File: src/rtl/alu_multicycle.sv
// -----------------------------------------------------------------------------
// alu_multicycle
//   Execute-stage ALU with valid/ready handshakes on both sides. Logic, add/sub
//   and shift ops complete on the edge after acceptance. MUL (low WIDTH bits),
//   DIVU and REMU run iteratively, one bit per cycle. The result appears
//   exactly WIDTH+1 edges after acceptance.
//
// Ports
//   clk_i      clock, rising edge
//   rst_i      asynchronous active-low reset
//   flush_i    synchronous abort of the op in flight or of the held result
//   valid_i    request valid
//   ready_o    request accepted on this edge when valid_i is also high
//   data1_i    operand A
//   data2_i    operand B (shifts use only the low SHW bits)
//   ALUCtrl_i  opcode, captured on acceptance
//   valid_o    result valid, held until ready_i or flush_i
//   ready_i    consumer takes the result
//   data_o     result, stable while valid_o is high
//   Zero_o     1 iff the captured operands were equal
// -----------------------------------------------------------------------------
module alu_multicycle #(
  parameter int WIDTH  = 32,
  parameter int CTRL_W = 4
) (
  input  logic              clk_i,
  input  logic              rst_i,
  input  logic              flush_i,
  input  logic              valid_i,
  output logic              ready_o,
  input  logic [WIDTH-1:0]  data1_i,
  input  logic [WIDTH-1:0]  data2_i,
  input  logic [CTRL_W-1:0] ALUCtrl_i,
  output logic              valid_o,
  input  logic              ready_i,
  output logic [WIDTH-1:0]  data_o,
  output logic              Zero_o
);

  localparam int SHW   = $clog2(WIDTH);
  localparam int CNT_W = $clog2(WIDTH + 1);

  localparam logic [CTRL_W-1:0] OP_SUB  = CTRL_W'(1);
  localparam logic [CTRL_W-1:0] OP_MUL  = CTRL_W'(2);
  localparam logic [CTRL_W-1:0] OP_AND  = CTRL_W'(3);
  localparam logic [CTRL_W-1:0] OP_OR   = CTRL_W'(4);
  localparam logic [CTRL_W-1:0] OP_XOR  = CTRL_W'(5);
  localparam logic [CTRL_W-1:0] OP_SLL  = CTRL_W'(6);
  localparam logic [CTRL_W-1:0] OP_SRL  = CTRL_W'(7);
  localparam logic [CTRL_W-1:0] OP_SRA  = CTRL_W'(8);
  localparam logic [CTRL_W-1:0] OP_DIVU = CTRL_W'(9);
  localparam logic [CTRL_W-1:0] OP_REMU = CTRL_W'(10);

  typedef enum logic [1:0] {
    S_IDLE,
    S_BUSY,
    S_DONE
  } state_t;

  state_t              state_q, state_d;
  logic [CTRL_W-1:0]   op_q,    op_d;
  // MUL: opb = shifting multiplicand, quo = shifting multiplier, acc = product.
  // DIV: opb = divisor, quo = dividend shifting into quotient, acc = remainder.
  logic [WIDTH-1:0]    opb_q,   opb_d;
  logic [WIDTH-1:0]    quo_q,   quo_d;
  logic [WIDTH-1:0]    acc_q,   acc_d;
  logic [CNT_W-1:0]    cnt_q,   cnt_d;
  logic [WIDTH-1:0]    res_q,   res_d;
  logic                zero_q,  zero_d;

  logic                accept;
  logic                is_iter;
  logic [WIDTH:0]      rem_sh;
  logic [WIDTH:0]      diff;

  // Single-cycle datapath; unlisted opcodes fall through to ADD.
  function automatic logic [WIDTH-1:0] simple_op(
    input logic [CTRL_W-1:0] op,
    input logic [WIDTH-1:0]  a,
    input logic [WIDTH-1:0]  b
  );
    logic [SHW-1:0]          sh;
    logic signed [WIDTH-1:0] sa;
    sh = b[SHW-1:0];
    sa = a;
    case (op)
      OP_SUB:  simple_op = a - b;
      OP_AND:  simple_op = a & b;
      OP_OR:   simple_op = a | b;
      OP_XOR:  simple_op = a ^ b;
      OP_SLL:  simple_op = a << sh;
      OP_SRL:  simple_op = a >> sh;
      OP_SRA:  simple_op = sa >>> sh;
      default: simple_op = a + b;
    endcase
  endfunction

  always_comb begin
    state_d = state_q;
    op_d    = op_q;
    opb_d   = opb_q;
    quo_d   = quo_q;
    acc_d   = acc_q;
    cnt_d   = cnt_q;
    res_d   = res_q;
    zero_d  = zero_q;

    ready_o = !flush_i && ((state_q == S_IDLE) || ((state_q == S_DONE) && ready_i));
    accept  = valid_i && ready_o;
    is_iter = (ALUCtrl_i == OP_MUL) || (ALUCtrl_i == OP_DIVU) || (ALUCtrl_i == OP_REMU);

    // Restoring-division step: shift the next dividend bit into the partial
    // remainder and subtract the divisor; a zero divisor never borrows, which
    // yields an all-ones quotient and leaves the dividend as the remainder.
    rem_sh  = {acc_q, quo_q[WIDTH-1]};
    diff    = rem_sh - {1'b0, opb_q};

    case (state_q)
      S_BUSY: begin
        if (cnt_q == '0) begin
          state_d = S_DONE;
          res_d   = (op_q == OP_DIVU) ? quo_q : acc_q;
        end else begin
          cnt_d = cnt_q - CNT_W'(1);
          if (op_q == OP_MUL) begin
            if (quo_q[0]) acc_d = acc_q + opb_q;
            opb_d = opb_q << 1;
            quo_d = quo_q >> 1;
          end else if (!diff[WIDTH]) begin
            acc_d = diff[WIDTH-1:0];
            quo_d = {quo_q[WIDTH-2:0], 1'b1};
          end else begin
            acc_d = rem_sh[WIDTH-1:0];
            quo_d = {quo_q[WIDTH-2:0], 1'b0};
          end
        end
      end
      S_DONE: begin
        if (ready_i) state_d = S_IDLE;
      end
      default: ;
    endcase

    // A new accept overrides the DONE->IDLE consume so back-to-back ops
    // need no bubble cycle.
    if (accept) begin
      zero_d = (data1_i == data2_i);
      if (is_iter) begin
        state_d = S_BUSY;
        op_d    = ALUCtrl_i;
        cnt_d   = CNT_W'(WIDTH);
        acc_d   = '0;
        if (ALUCtrl_i == OP_MUL) begin
          opb_d = data1_i;
          quo_d = data2_i;
        end else begin
          opb_d = data2_i;
          quo_d = data1_i;
        end
      end else begin
        state_d = S_DONE;
        res_d   = simple_op(ALUCtrl_i, data1_i, data2_i);
      end
    end

    if (flush_i) state_d = S_IDLE;
  end

  always_ff @(posedge clk_i or negedge rst_i) begin
    if (!rst_i) begin
      state_q <= S_IDLE;
      op_q    <= '0;
      opb_q   <= '0;
      quo_q   <= '0;
      acc_q   <= '0;
      cnt_q   <= '0;
      res_q   <= '0;
      zero_q  <= 1'b0;
    end else begin
      state_q <= state_d;
      op_q    <= op_d;
      opb_q   <= opb_d;
      quo_q   <= quo_d;
      acc_q   <= acc_d;
      cnt_q   <= cnt_d;
      res_q   <= res_d;
      zero_q  <= zero_d;
    end
  end

  assign valid_o = (state_q == S_DONE);
  assign data_o  = res_q;
  assign Zero_o  = zero_q;

endmodule

File: config.mk
export PLATFORM = ihp-sg13g2
export DESIGN_NAME = alu_multicycle
export DESIGN_NICKNAME = d
export VERILOG_FILES = /design/src/rtl/alu_multicycle.sv
export SDC_FILE = /design/constraint.sdc
export NUM_CORES = 1
export LEC_CHECK = 0
export ABC_AREA = 1
export BUFFER_PORTS_ARGS = -buffer_cell sg13g2_buf_2
export CAP_MARGIN = 15
export CORE_MARGIN = 20
export CORE_UTILIZATION = 55
export CTS_CLUSTER_SIZE = 5
export DETAILED_ROUTE_END_ITERATION = 7
export PLACE_DENSITY = 0.73
export SKIP_LAST_GASP = 1
export SLEW_MARGIN = 20
export SYNTH_ARGS = -nofsm -noshare
export SYNTH_HDL_FRONTEND = slang
export SYNTH_SLANG_ARGS = --single-unit
File: constraint.sdc
create_clock -name clk_i -period 7.8 [get_ports clk_i]
set_input_delay 0.78 -clock clk_i [delete_from_list [all_inputs] [get_ports clk_i]]
set_output_delay 0.78 -clock clk_i [all_outputs]
set_load 0.01 [all_outputs]
### Word level (Yosys, flattened, before mapping)

Cells that the tools add are included.

| word-level totals | value |
|---|---|
| memories kept | 0 |
| memory bits (read-only) | 0 |
| bits in registers | 141 |
| latch bits | 0 |
| memory bits (writable) | 0 |
| word-level logic and storage cells | 84 |
| input bits | 73 |
| output and inout bits | 35 |

| operators by class | value |
|---|---|
| bitwise logic cells | 3 |
| reduce and logical (&&, ||, !) cells | 12 |
| div/mod/pow operators | 0 |
| $mul | 0 |
| equality and inequality tests | 17 |
| shift-type cells | 3 |
| mux-type cells | 36 |
| magnitude comparators | 0 |
| add/subtract/negate cells | 5 |

Operator list:

| cell | number |
|---|---|
| 32-bit 2-to-1 mux | 24 |
| 32-bit one-hot mux with 7 select lines | 1 |
| 32-bit adder | 2 |
| 33-bit by 32-bit subtractor with 33-bit output | 1 |
| 32-bit AND | 1 |
| 32-bit equality test | 1 |
| 32-bit bitwise OR | 1 |
| 32-bit by 5-bit left shift with 32-bit output | 1 |
| 32-bit by 5-bit >> shifter with 32-bit output | 1 |
| 32-bit by 5-bit >>> shifter with 32-bit output | 1 |
| 32-bit subtractor | 1 |
| 32-bit XOR | 1 |
| 6-bit 2-to-1 mux | 4 |
| 4-bit by 3-bit equality test with 1-bit output (second input constant) | 4 |
| 4-bit equality test (second input constant) | 4 |
| 4-bit by 2-bit equality test with 1-bit output (second input constant) | 3 |
| 2-bit 2-to-1 mux | 5 |
| 6-bit zero test | 1 |
| 6-bit by 1-bit subtractor with 6-bit output (second input constant) | 1 |
| 4-bit by 1-bit equality test with 1-bit output (second input constant) | 1 |
| 4-bit by 2-bit != test with 1-bit output (second input constant) | 1 |
| 4-bit != test (second input constant) | 1 |
| 2-bit one-hot mux with 2 select lines | 1 |
| 4-bit nonzero test | 1 |
| 9 further kinds | 13 |

### Longest topological paths before layout

Gate-level depths: netlist (run 1).

| depth | value |
|---|---|
| word-level depth | 7 |
| depth in mapped cells | 45 |
| gate-level depth less buffers | 42 |

### Worst setup path before layout (run 1)

Ideal clock, no wire load.

| timing path | value |
|---|---|
| path kind | in2reg |
| start | input port data1_i[1] |
| end | register res_q[30], in the netlist data_o[30] |
| data arrival time | 3.330 ns |
| path buffers | 2 |
| data required time | 7.679 ns |
| library setup time | 0.121 ns |
| path slack | 4.350 ns |
| stages | 36 |
| cell sequence | buf_16 > xor2_1 > o21ai_1 > o21ai_1 > o21ai_1 > buf_4 > nand2_1 > nand2_2 > nand3_1 > nand2_1 > nand3_1 > nand2b_1 > nor2b_2 > inv_2 > o21ai_1 > nand2_1 > a21oi_1 > nand2_1 > a21oi_2 > nand2_2 > a21oi_2 > nand2_1 > nand2_2 > nand2_1 > nand2_2 > nand2_1 > nand2_2 > nand2_1 > nand2_2 > nand2_1 > nand2_2 > nand2_1 > nand2b_1 > xnor2_1 > a21oi_1 > a21oi_2 |

| on the way | value |
|---|---|
| word-level cells in the longest chain between the ends | 4 |
| elaborated cells between the ends (all ways) | 8 |

RTL lines:

| what | line | RTL |
|---|---|---|
| start, declared | 31 | `input logic [WIDTH-1:0] data1_i,` |
| 32-bit adder, or another cell as far along | 94 | `default: simple_op = a + b;` |
| 32-bit one-hot mux with 7 select lines (*) | 86 | `case (op)` |
| 32-bit 2-to-1 mux (*) | 148 | `if (is_iter) begin` |
| 32-bit 2-to-1 mux (*) | 146 | `if (accept) begin` |
| via res_d[30] | 68 | `logic [WIDTH-1:0] res_q, res_d;` |
| end signal, assigned | 186 | `res_q <= res_d;` |
| end, declared | 68 |  |

The timed path passes the listed nets; every way through them passes the cells marked *.
A chain may end at the register's enable or synchronous reset.

### Worst setup path after layout (run 1)

| timing path | value |
|---|---|
| start | input port data2_i[1] |
| end | register res_q[30], in the netlist data_o[30] |

| on the way | value |
|---|---|
| word-level cells in the longest chain between the ends | 4 |
| elaborated cells between the ends (all ways) | 8 |

RTL lines:

| what | line | RTL |
|---|---|---|
| start, declared | 32 | `input logic [WIDTH-1:0] data2_i,` |
| 32-bit adder, or another cell as far along | 94 |  |
| 32-bit one-hot mux with 7 select lines (*) | 86 |  |
| 32-bit 2-to-1 mux (*) | 148 |  |
| 32-bit 2-to-1 mux (*) | 146 |  |
| via res_d[30] | 68 |  |

Marks and branches as above.

==> metrics list, run 1 <==
- The run finished, with violations left.
- Violations in the final reports: max-fanout violations
- In this run the power spent charging and discharging nets is 1.79 mW.
- The biggest area contributor in the post-synthesis netlist is sg13g2_dfrbpq_1.
* Rows: 65
* Class of the tightest hold or removal check: reg2reg
* Length of the first detailed-routing pass in iterations: 5
- The number of endpoints with negative hold slack in the final report is 0.
- Type of destination of the critical path: flip-flop
* Start of the worst register-to-register path: acc_q[0]
* Most frequent CP cell: sg13g2_nand2_1
- Initial cell density of the core: 0.564
* Post-synth design cell area: 34800 um^2
* Dominant cells by area after synthesis: sg13g2_dfrbpq_1 20%, sg13g2_nand2_1 15%, sg13g2_a21oi_1 10%
- The tree built by TritonCTS fans out to 141 sinks.
- Final routed wirelength across all metal layers: 95.9 mm
* Post-route non-filler standard cell count: 3409
- At the end of the flow, the number of nets in the layout was 3471.
- The critical path contains buffers and inverters numbering 3 combined.
* Worst setup SP type: input pin
* First-pass GRT wire length: 143 mm
- The longest clock path from root to sink contains 3 buffers.
- The share of synthesized area in the top cell type comes to 0.198.
* # H-tree levels: 5
* Count of port buffers added during placement: 107
- GRT Total Usage: 0.143
- Worst Path Max Fanout: 7
- Peak per-stage delay on the critical path: 0.32 ns
- Ratio of total power to cell area: 128 nW/um^2
- For the worst-skew pair, the clock arrives at the later sink with an insertion delay of 0.37 ns.
- The die is 292 um tall.
* Layout area overhead: 1.44%
- Antenna-violating nets left: 0
- Number of cells produced by synthesis: 3283
- Of the total power, the share spent switching nets is 0.396.
- Top-Level Pins: 108
* Kind of cell adding the most delay to the critical path: simple AND/OR/NAND/NOR gates
* Hold-fix buffers at CTS: 0
- Register clock-pin slew on the reported worst setup and hold paths: 0.02 ns
* Max-cap viol count: 0
- Once detailed placement completed, the half-perimeter wirelength came to 80.5 mm.
- In this run the clock root is driven by a sg13g2_buf_8.
* Clock buffer count from CTS: 49
- Final global-route overflow total: 0
- TritonCTS built the clock tree.
* Tap cells: 0
- Worst setup skew after layout: 0.00719 ns
- Cell internal power was estimated by the tool at 2.73 mW.
- For this run, the number of Yosys warnings is 1.
* CP max-delay cell: sg13g2_o21ai_1
- Number of max-slew violations in the final report: 0
- In this run, synthesis produced a sequential element count of 141.
* Most instantiated cells after synthesis: 702 x sg13g2_nand2_1, 388 x sg13g2_a21oi_1, 368 x sg13g2_o21ai_1
- For the pin with the worst max-slew slack, the measured transition is 0.593 ns.
- Sequential-to-total area share from yosys stat: 0.198
- The detailed router placed 23100 vias in this run.
- Of the total power, combinational logic draws 0.449.
- Post-CTS setup repair buffer count: 0
- Data on the critical path is required at its endpoint by 8.05 ns.
- Commonest register cell after synthesis: sg13g2_dfrbpq_1
- Entering global routing, the biggest net connects 17 pins.
- The initial antenna violation count was 0.
- Period minus WS final: 4.02 ns
* 1st-iter DRT viols: 2442
- Per-instance average area after synthesis: 10.6 um^2
* Period Utilization, post-route: 0.515
* Seq pwr share: 0.353
- At the end of routability-driven placement, the weighted congestion stood at 0.684.
- Classification of the worst setup path: in2reg
* Leakage: 1790 nW
- Source of the critical timing path: data2_i[1]
- Fraction of layout instances using a drive strength above 1: 0.102
* Die outline width: 292 um
- Worst-case vdd ir drop: 3.58 mV
- Based on the critical path, the design can be clocked at up to 249 MHz.
* Number of DRC violations after detailed routing: 0
- Among all cell types in the netlist, the one instantiated most often is sg13g2_nand2_1.
- The worst hold path begins at Zero_o.
- Setup violations remaining at the end of the flow were counted as 0.
- In the final timing run, aggregate negative setup slack is 0 ns.
- Measured against its own limit, the worst slew margin works out to 0.763.
- Including well taps, the total number of placed cells is 3347.
- The max-fanout violation count came to 1.
- Vias per Instance: 6.78
- Arrival time at the worst endpoint: 4.26 ns
* Setup repair after global routing missed its margin: false
* Distinct cell type count of the synthesized netlist: 37
- # resized after CTS: 0
- In this run the standard cell core region covers 61800 um^2.
* Number of nets produced by synthesis: 3356
- The floorplan step defined a die boundary enclosing 85100 um^2.
- The number of global-route vias before repair was 21000.
* Routed wire length per instance: 28.1 um
* Number of antenna diodes: 0
- Of the total power, the clock network draws 0.198.
## power groups by stage
stage	clock network [mW]	logic [mW]	registers [mW]
after detailed placement	0	1.97	1.60
after global placement	0	1.92	1.59
after CTS	0.896	1.99	1.59
final	0.897	2.03	1.60
after floorplan	0	1.81	1.46
after global routing	0.931	2.24	1.62
## cell usage in the layout, fill, tap and decap left out, types with 12 or more instances in the layout
| cell type | instances |
|---|---|
| sg13g2_xor2_1 | 12 |
| sg13g2_buf_16 | 16 |
| sg13g2_a22oi_1 | 94 |
| sg13g2_a221oi_1 | 21 |
| sg13g2_inv_1 | 362 |
| sg13g2_a21o_1 | 17 |
| sg13g2_inv_2 | 40 |
| sg13g2_xnor2_1 | 38 |
| sg13g2_buf_1 | 227 |
| sg13g2_nand2_1 | 702 |
| sg13g2_nand3b_1 | 22 |
| sg13g2_nand4_1 | 21 |
| sg13g2_nand3_1 | 142 |
| sg13g2_o21ai_1 | 368 |
| sg13g2_nand2_2 | 90 |
| sg13g2_mux2_1 | 26 |
| sg13g2_buf_8 | 33 |
| sg13g2_nor4_1 | 16 |
| sg13g2_nor2_2 | 23 |
| sg13g2_a21oi_1 | 388 |
| sg13g2_nor3_1 | 21 |
| sg13g2_buf_2 | 107 |
| sg13g2_nor2_1 | 332 |
| sg13g2_dfrbpq_1 | 141 |
| sg13g2_nor2b_1 | 36 |
| sg13g2_nand2b_1 | 65 |
## tightest hold or removal path, delay by kind of cell, from the launching register on
kind	cells	cell delay (ns)
DFF	1	0.17
and+or+nand+nor	1	0.04
AOI/OAI and AO/OA	1	0.04
## area by class of cell
type | count | area [um^2]
clock inverters | 13 | 70.8
inverters | 405 | 2410
flip-flops and latches | 141 | 6910
clock buffers | 49 | 1500
fillers | 3757 | 26500
multi-input cells | 2467 | 21800
repair buffers | 334 | 2620
## registers in the layout, indices dropped and copies added (netlist names)
register and count:
acc_q 32, op_q 4, Zero_o 1, quo_q 32, state_q 2, data_o 32
cnt_q 6, opb_q 32
## kinds of logic (layout without fill, tap and decap cells)
logic type,after synthesis,count (layout),share of synthesized area
simple gates,1494,1494,0.347
compound gates,896,896,0.244
buf+inv,675,801,0.175
flops,141,141,0.198
xor+xnor,50,50,0.0208
mux,27,27,0.0141
## per-stage QoR
step | worst slack [ns] | util | power (mW) | instance area [um^2] | hold WS, ns
3_5_place_dp | 3.51 | 0.546 | 3.57 | 33800 | 0.280
5_1_grt | 3.45 | 0.572 | 4.80 | 35300 | 0.301
4_1_cts | 3.93 | 0.572 | 4.48 | 35300 | 0.290
2_1_floorplan | 4.35 | - | 3.27 | 34800 | 0.265
3_3_place_gp | 3.65 | 0.546 | 3.51 | 33800 | 0.278
6_report | 3.78 | 0.572 | 4.52 | 35300 | 0.287
## final timing paths
kind	endpoint	slack, ns	cells past startpoint
worst min-delay path	Zero_o	0.29	2
worst min register to register	Zero_o	0.29	2
worst max register to register	acc_q[13]	3.87	44
worst max-delay path	data_o[30]	3.78	36
min in group asynchronous	data_o[7]	0.63	1
max in group asynchronous	op_q[3]	5.79	6
## routing by layer
metal	GRT usage	vias to the layer above	wire, um
Metal5	0	-	377
Metal4	0.0246	53	12800
Metal3	0.217	1612	40500
Metal2	0.348	10500	42200
Metal1	-	11000	-
Power figures use the tool's default switching activity.
==> run 2: changes to the inputs <==
==> constraint.sdc (replaced) <==
create_clock -name clk_i -period 4 [get_ports clk_i]
set_input_delay 0.4 -clock clk_i [delete_from_list [all_inputs] [get_ports clk_i]]
set_output_delay 0.4 -clock clk_i [all_outputs]
set_load 0.01 [all_outputs]
==> run 2 against run 1 <==
- the flow still finishes with violations (max-fanout violations)
- sequential share of layout area hardly changed
- clock power is 96% higher
- worst setup slack worse by 3.4 ns
- worst hold slack worse by 0.072 ns
- first-iteration DRC count is 15% lower
- register-to-register slack worse by 3.5 ns
- core utilization hardly changed
- largest cell class unchanged
- via count is 0.21% higher
- die area stayed put
- global-route usage is 0.13 points higher
==> metrics list, run 2 (same netlist as run 1, synthesis figures left out) <==
* Core Box Area: 61800 um^2 (unchanged)
* CP max-delay cell: sg13g2_dfrbpq_1
- Die outline width: 292 um (unchanged)
* Number of stages on the worst hold path: 2 (unchanged)
- Initial antenna violation count: 0 (unchanged)
- The transition at the pin with the smallest max-transition slack was 0.600 ns (+0.00699 ns).
- The number of tapcells came to 0 (unchanged).
- Period Utilization, post-route: 0.901
- GRT Total Usage: 0.144 (+0.00127)
- The total overflow reported by the global router is 0 (unchanged).
- Routed wire length per instance: 28.3 um (+0.65%)
* Clock Tree Root: sg13g2_buf_8
* Peak-usage layer in the global routing report: Metal2
- The wire length of the first global-routing pass came to 144 mm (+0.68%).
- The critical path in this run is classified as reg2reg.
- TritonCTS built the clock tree.
- Setup repair after global routing left no endpoint under its margin.
* Top-Level Pins: 108 (unchanged)
- The data required time at the worst endpoint came to 4.25 ns (-3.80 ns).
- Number of max-slew violations in the final report: 0 (unchanged)
- The total power density per cell area is 250 nW/um^2 (+95%).
- The Metal3 track demand over resource came to 0.218 (+0.00163).
* Vias per Instance: 6.79 (+0.15%)
- Peak per-stage delay on the critical path: 0.29 ns (-0.03 ns)
- The final reports fail on max-fanout violations.
- Most used cells in the layout excluding fill and tap cells: 702 x sg13g2_nand2_1, 388 x sg13g2_a21oi_1, 368 x sg13g2_o21ai_1
- The worst register-to-register path begins at acc_q[0].
- The number of sinks driven by the clock tree came to 141 (unchanged).
- The fraction of layout cells with a size suffix above 1 is 0.103 (+0.000820).
- Max-cap viol count: 0 (unchanged)
- Clock buffer count from CTS: 49 (unchanged)
* Count of port buffers added during placement: 107 (unchanged)
- The worst register-to-register path ends at acc_q[7].
- Final routed wirelength across all metal layers: 96.6 mm (+0.71%)
* Metal2 usage in global routing: 0.347 (about the same)
* Register clock-pin slew on the reported worst setup and hold paths: 0.03 ns (about the same)
* Type of destination of the critical path: flip-flop
* Achievable frequency: 278 MHz
- Antenna-violating nets left: 0 (unchanged)
- The number of nets in the final layout is 3473 (+0.058%).
* Status: finished, violations left
- Metal4 routed wirelength: 12.6 mm (-1.7%)
- The relative slew slack was 0.761 (-0.00279).
- Layout area overhead: 1.49% (about the same)
- By instance count, the cell type seen most on the critical path is sg13g2_nand2_1.
- Worst setup SP type: flip-flop
* Metal4 layer usage reported by global route: 0.0286 (+0.00395)
- Worst setup skew after layout: 0.00643 ns (-0.000758 ns)
- The overall die height came to 292 um (unchanged).
- The number of inserted diodes was 0 (unchanged).
- The floorplan die area was 85100 um^2 (unchanged).
- The number of hold-repair buffers added at the cts stage is 0 (unchanged).
- The initial DRC count is 2069 (-15%).
* Length of the first detailed-routing pass in iterations: 5 (unchanged)
- Worst Path Max Fanout: 8 (+1)
- The number of setup violations in the final report was 0 (unchanged).
- The row count came to 65 (unchanged).
* Maximum number of pins on one net before global-route repair: 17 (unchanged)
- Initial cell density of the core: 0.564 (unchanged)
- Hold slack: 0.215 ns (-0.0720 ns)
* Worst-case vdd ir drop: 5.38 mV (+50%)
- The reported leakage power came to 1800 nW (+0.18%).
- The maximum number of buffers from clock root to sink was 3 (unchanged).
* Leading cell type in the layout, fill and taps excluded: sg13g2_nand2_1
- The number of inserted filler cells in the final layout is 3728 (-0.77%).
- FF-to-FF path depth: 44 (unchanged)
- # H-tree levels: 5 (unchanged)
- The final-layout setup total negative slack is 0 ns (unchanged).
- The number of endpoints with negative hold slack in the final report came to 0 (unchanged).
* Sum of Metal3 wire segment lengths after detailed routing: 40.9 mm (+0.88%)
* Metal2 Wirelength: 42.9 mm (+1.6%)
- Class of the tightest hold or removal check: in2reg
* Setup slack of the most critical reg-to-reg path: 0.40 ns (-3.47 ns)
* Arrival time at the worst endpoint: 3.86 ns (-0.40 ns)
- The DRC violation count after routing is 0 (unchanged).
- The worst hold path terminates at op_q[1].
* Sum of net half-perimeters after detailed placement: 80.5 mm (about the same)
- Clk Latency, worst-skew pair: 0.38 ns (about the same)
- Period minus WS final: 3.60 ns
* Weighted congestion at the end of routability-driven global placement: 0.668 (-2.4%)
* Start point of the worst hold path: ALUCtrl_i[0]
- Vias after detailed routing: 23200 (+0.21%)
* Vias in the first global route: 21200 (+1.4%)
* Pins over their fanout limit: 1 (unchanged)
-- run 2: changes by cell type in the layout (fill, tap and decap cells not counted), sizes merged --
cell  before  now
buf      383  385
-- run 2: per-layer routing --
layer / part of all wire / up-vias
Metal1: - / 11000
Metal3: 0.42 / 1569
Metal4: 0.13 / 46
Metal5: 0.0026 / -
Metal2: 0.44 / 10600
-- run 2: final cells by class --
| class | count | area, um^2 | share of cell area |
|---|---|---|---|
| Clock buffer | 49 | 1500 | 0.0425 |
| Multi-Input combinational cell | 2467 | 21800 | 0.617 |
| Clock inverter | 13 | 70.8 | 0.00200 |
| Sequential cell | 141 | 6910 | 0.195 |
| Timing Repair Buffer | 336 | 2640 | 0.0746 |
| Inverter | 405 | 2410 | 0.0681 |
-- run 2: worst max path at each step --
stage	slack, ns	to	from	cells past startpoint
2_1_floorplan	0.93	data_o[30]	data1_i[1]	36
3_3_place_gp	0.31	data_o[31]	data1_i[1]	39
3_5_place_dp	0.24	data_o[30]	data2_i[1]	35
4_1_cts	0.36	acc_q[16]	acc_q[0]	43
5_1_grt	0.03	acc_q[7]	acc_q[0]	44
6_report	0.40	acc_q[7]	acc_q[0]	44
-- run 2: worst max-delay path, delay by kind of cell (launching register included) --
family | cells | cell delay (ns)
AOI/OAI and AO/OA | 2 | 0.13
and+or+nand+nor | 39 | 2.76
DFF | 1 | 0.29
buffers and inverters | 3 | 0.30
-- run 2: what timing repair did --
| action | 4_1_cts | 5_1_grt |
|---|---|---|
| setup buffers | 0 | 2 |
| endpoints found under the setup margin | 0 | 13 |
| endpoints found under the hold margin | 0 | 0 |
| resized for setup | 0 | 1 |
-- run 2: where the power goes --
group,total (mW),switching (mW),internal (mW)
logic,3.98,2.50,1.48
clock network,1.76,0.560,1.20
registers,3.11,0.445,2.67
-- run 2: stage by stage --
stage | instances | area, um^2 | worst slack (ns) | utilization | power, mW
after floorplan | 3283 | 34800 | 0.930 | - | 6.38
after global routing | 3411 | 35400 | 0.0269 | 0.572 | 9.37
final | 3411 | 35400 | 0.397 | 0.572 | 8.85
after global placement | 3347 | 33800 | 0.308 | 0.547 | 6.84
after CTS | 3409 | 35400 | 0.359 | 0.572 | 8.74
after detailed placement | 3347 | 33800 | 0.245 | 0.547 | 6.95
==> run 3: changes to the inputs <==
==> constraint.sdc (replaced) <==
create_clock -name clk_i -period 3.7 [get_ports clk_i]
set_input_delay 0.37 -clock clk_i [delete_from_list [all_inputs] [get_ports clk_i]]
set_output_delay 0.37 -clock clk_i [all_outputs]
set_load 0.01 [all_outputs]
==> run 3 against run 2 <==
- the flow still finishes with violations (max-fanout violations)
- first-iteration DRC count increased by 6.4%
- clock-buffer cell count unchanged
- combinational power rose by 11%
==> metrics list, run 3 (same netlist as run 1, synthesis figures left out) <==
- Status: finished, violations left
* Violations in the final reports: max-fanout violations
* Sum of net half-perimeters after detailed placement: 81.1 mm (+0.72%)
- Worst Path Max Fanout: 7 (-1)
- Total chip power: 9.70 mW (+9.7%)
- Die outline width: 292 um (unchanged)
- Fillcell total: 3746 (+0.48%)
- Layout area overhead: 2.07%
- The portion of the clock cycle consumed by the worst path in the final layout is 0.933 (+0.0326).
- CTS Sinks: 141 (unchanged)
- Maximum number of pins on one net before global-route repair: 17 (unchanged)
- Core Box Area: 61800 um^2 (unchanged)
* CTS tree: built
- Tap cells: 0 (unchanged)
* # H-tree levels: 5 (unchanged)
- The floorplan die area was 85100 um^2 (unchanged).
- Part of the total power dissipated in the clock network: 0.194 (-0.005)
- Leading cell type in the layout, fill and taps excluded: sg13g2_nand2_1
- The number of inserted diodes was 0 (unchanged).
* Initial cell density of the core: 0.564 (unchanged)
- The number of max-slew violations in the final report was 0 (unchanged).
- The root buffer cell chosen for the clock tree is sg13g2_buf_8.
* Post-route non-filler standard cell count: 3426 (+0.44%)
- Seq pwr share: 0.349 (-0.003)
* Combinational share of power: 0.457 (+0.007)
- The clock input transition at the sequential cells of the worst setup and hold paths came to 0.03 ns (about the same).
* Final worst-path setup slack: 0.246 ns (-0.150 ns)
- The first-pass detailed-route iteration total came to 5 (unchanged).
* Ratio of total power to cell area: 273 nW/um^2 (+9.0%)
* Top-Level Pins: 108 (unchanged)
- Final setup fails: 0 (unchanged)
* Antenna-violating nets left: 0 (unchanged)
* Number of DRC violations after detailed routing: 0 (unchanged)
* Hold-fix buffers at CTS: 0 (unchanged)
- Rows: 65 (unchanged)
- Worst setup skew after layout: 0.00782 ns (+0.00139 ns)
- First-pass GRT wire length: 144 mm (about the same)
- The global routing stage identified its most utilized layer as Metal2.
* Internal power: 5.87 mW (+9.9%)
* Vias per Instance: 6.82 (+0.40%)
- The sum of routed wire segments on Metal2 is 43.2 mm (+0.83%).
- The achievable clock frequency is 290 MHz (+4.3%).
- The critical path is of the reg2reg type.
* Worst-case vdd ir drop: 12.6 mV (+130%)
- Vias after detailed routing: 23400 (+0.85%)
* GRT Total Usage: 0.145 (+0.000447)
* Metal4 layer usage reported by global route: 0.0291 (+0.000557)
- The max-cap violation count was 0 (unchanged).
- Class of the tightest hold or removal check: in2reg
- Switching component of the power: 3.83 mW (+9.4%)
- Clk Latency, worst-skew pair: 0.38 ns (about the same)
- Post-Place Cells: 3347 (unchanged)
* Period minus WS final: 3.45 ns (-0.150 ns)
- The post-detailed-route wirelength per cell was 28.3 um (about the same).
- Worst setup SP type: flip-flop
- Most used cells in the layout excluding fill and tap cells: 697 x sg13g2_nand2_1, 387 x sg13g2_a21oi_1, 368 x sg13g2_o21ai_1
- The maximum number of buffers from clock root to sink came to 3 (unchanged).
- The routability congestion estimate from global placement came to 0.693 (+3.8%).
- CP max-delay cell: sg13g2_dfrbpq_2
- The share of the core filled with cells in the final layout was 0.576 (+0.00323).
- The TritonCTS buffer count was 49 (unchanged).
- STA classifies the critical path endpoint as a flip-flop.
- Hold violation total from the final report: 0 (unchanged)
* Worst Setup Slack post-DPL: 0.0408 ns (-0.204 ns)
- Fraction of power spent switching nets: 0.395 (-0.00110)
* Metal2 usage in global routing: 0.356 (+0.00830)
- The total overflow reported by the global router came to 0 (unchanged).
* Vias in the first global route: 21000 (-1.1%)
* Slew @ Worst Pin: 0.578 ns (-0.0218 ns)
- The length of routed Metal4 wiring was 13.3 mm (+5.5%).
- Pins over their fanout limit: 1 (unchanged)
* Initial antenna violation count: 0 (unchanged)
- The delay of the slowest cell on the worst path was 0.23 ns (-0.06 ns).
- The relative slew slack is 0.769 (+0.00869).
- Arrival time at the worst endpoint: 3.71 ns (-0.15 ns)
- In this design, the critical path's most frequently occurring cell is sg13g2_nand3_1.
* 1st-iter DRT viols: 2202 (+6.4%)
* Final routed wirelength across all metal layers: 97.0 mm (+0.39%)
- The fraction of layout cells with a size suffix above 1 came to 0.107 (+0.00480).
* Count of port buffers added during placement: 107 (unchanged)
- The data required time at the worst endpoint was 3.96 ns (-0.29 ns).
- The sum of Metal3 wire segment lengths after detailed routing came to 40.1 mm (-1.8%).
- Leakage: 1780 nW (-0.65%)
- Layout net count: 3488 (+0.43%)
- Metal3 Usage GRT: 0.213 (-0.00537)
* Die boundary height: 292 um (unchanged)
-- run 3: through the flow --
step,area (um^2),hold WS (ns),TNS [ns]
3_5_place_dp,33800,0.283,0
6_report,35600,0.186,0
2_1_floorplan,34800,0.265,0
4_1_cts,35400,0.145,0
3_3_place_gp,33800,0.277,0
5_1_grt,35600,0.147,-0.694
-- run 3: final timing paths --
kind / startpoint / to / slack (ns) / cells past startpoint
worst max register to register: opb_q[0] / acc_q[30] / 0.25 / 35
worst min-delay path: ALUCtrl_i[0] / op_q[1] / 0.19 / 2
worst min register to register: Zero_o / Zero_o / 0.29 / 2
min in group asynchronous: rst_i / data_o[7] / 0.26 / 1
max in group asynchronous: rst_i / data_o[18] / 2.46 / 5
worst max-delay path: opb_q[0] / acc_q[30] / 0.25 / 35
-- run 3: metal layers --
metal | up-vias | part of all wire
Metal1 | 11000 | -
Metal2 | 10600 | 0.45
Metal3 | 1665 | 0.41
Metal4 | 54 | 0.14
Metal5 | - | 0.0032
-- run 3: repair_timing --
action	CTS	global route
endpoints found under the setup margin	0	31
setup buffers	0	17
resized for setup	0	21
-- run 3: worst max-delay path, delay by kind of cell (launching register included) --
kind	cells	cell delay (ns)
compound gates	3	0.30
flops	1	0.23
simple gates	31	2.77
buf+inv	1	0.04
-- run 3: power groups by stage --
| stage | Combinational [mW] | Sequential [mW] | Clock [mW] |
|---|---|---|---|
| 2_1_floorplan | 3.82 | 3.07 | 0 |
| 3_3_place_gp | 4.02 | 3.37 | 0 |
| 3_5_place_dp | 4.14 | 3.38 | 0 |
| 4_1_cts | 4.18 | 3.37 | 1.87 |
| 5_1_grt | 4.86 | 3.45 | 1.95 |
| 6_report | 4.43 | 3.39 | 1.88 |
-- run 3: area by class of cell --
cell class | count | area [um^2] | area share
Clock buffer | 49 | 1500 | 0.0423
Clock inverter | 13 | 70.8 | 0.00199
Inverter | 405 | 2410 | 0.0677
Multi-Input combinational cell | 2467 | 21900 | 0.615
Sequential cell | 141 | 6920 | 0.195
Timing Repair Buffer | 351 | 2800 | 0.0788
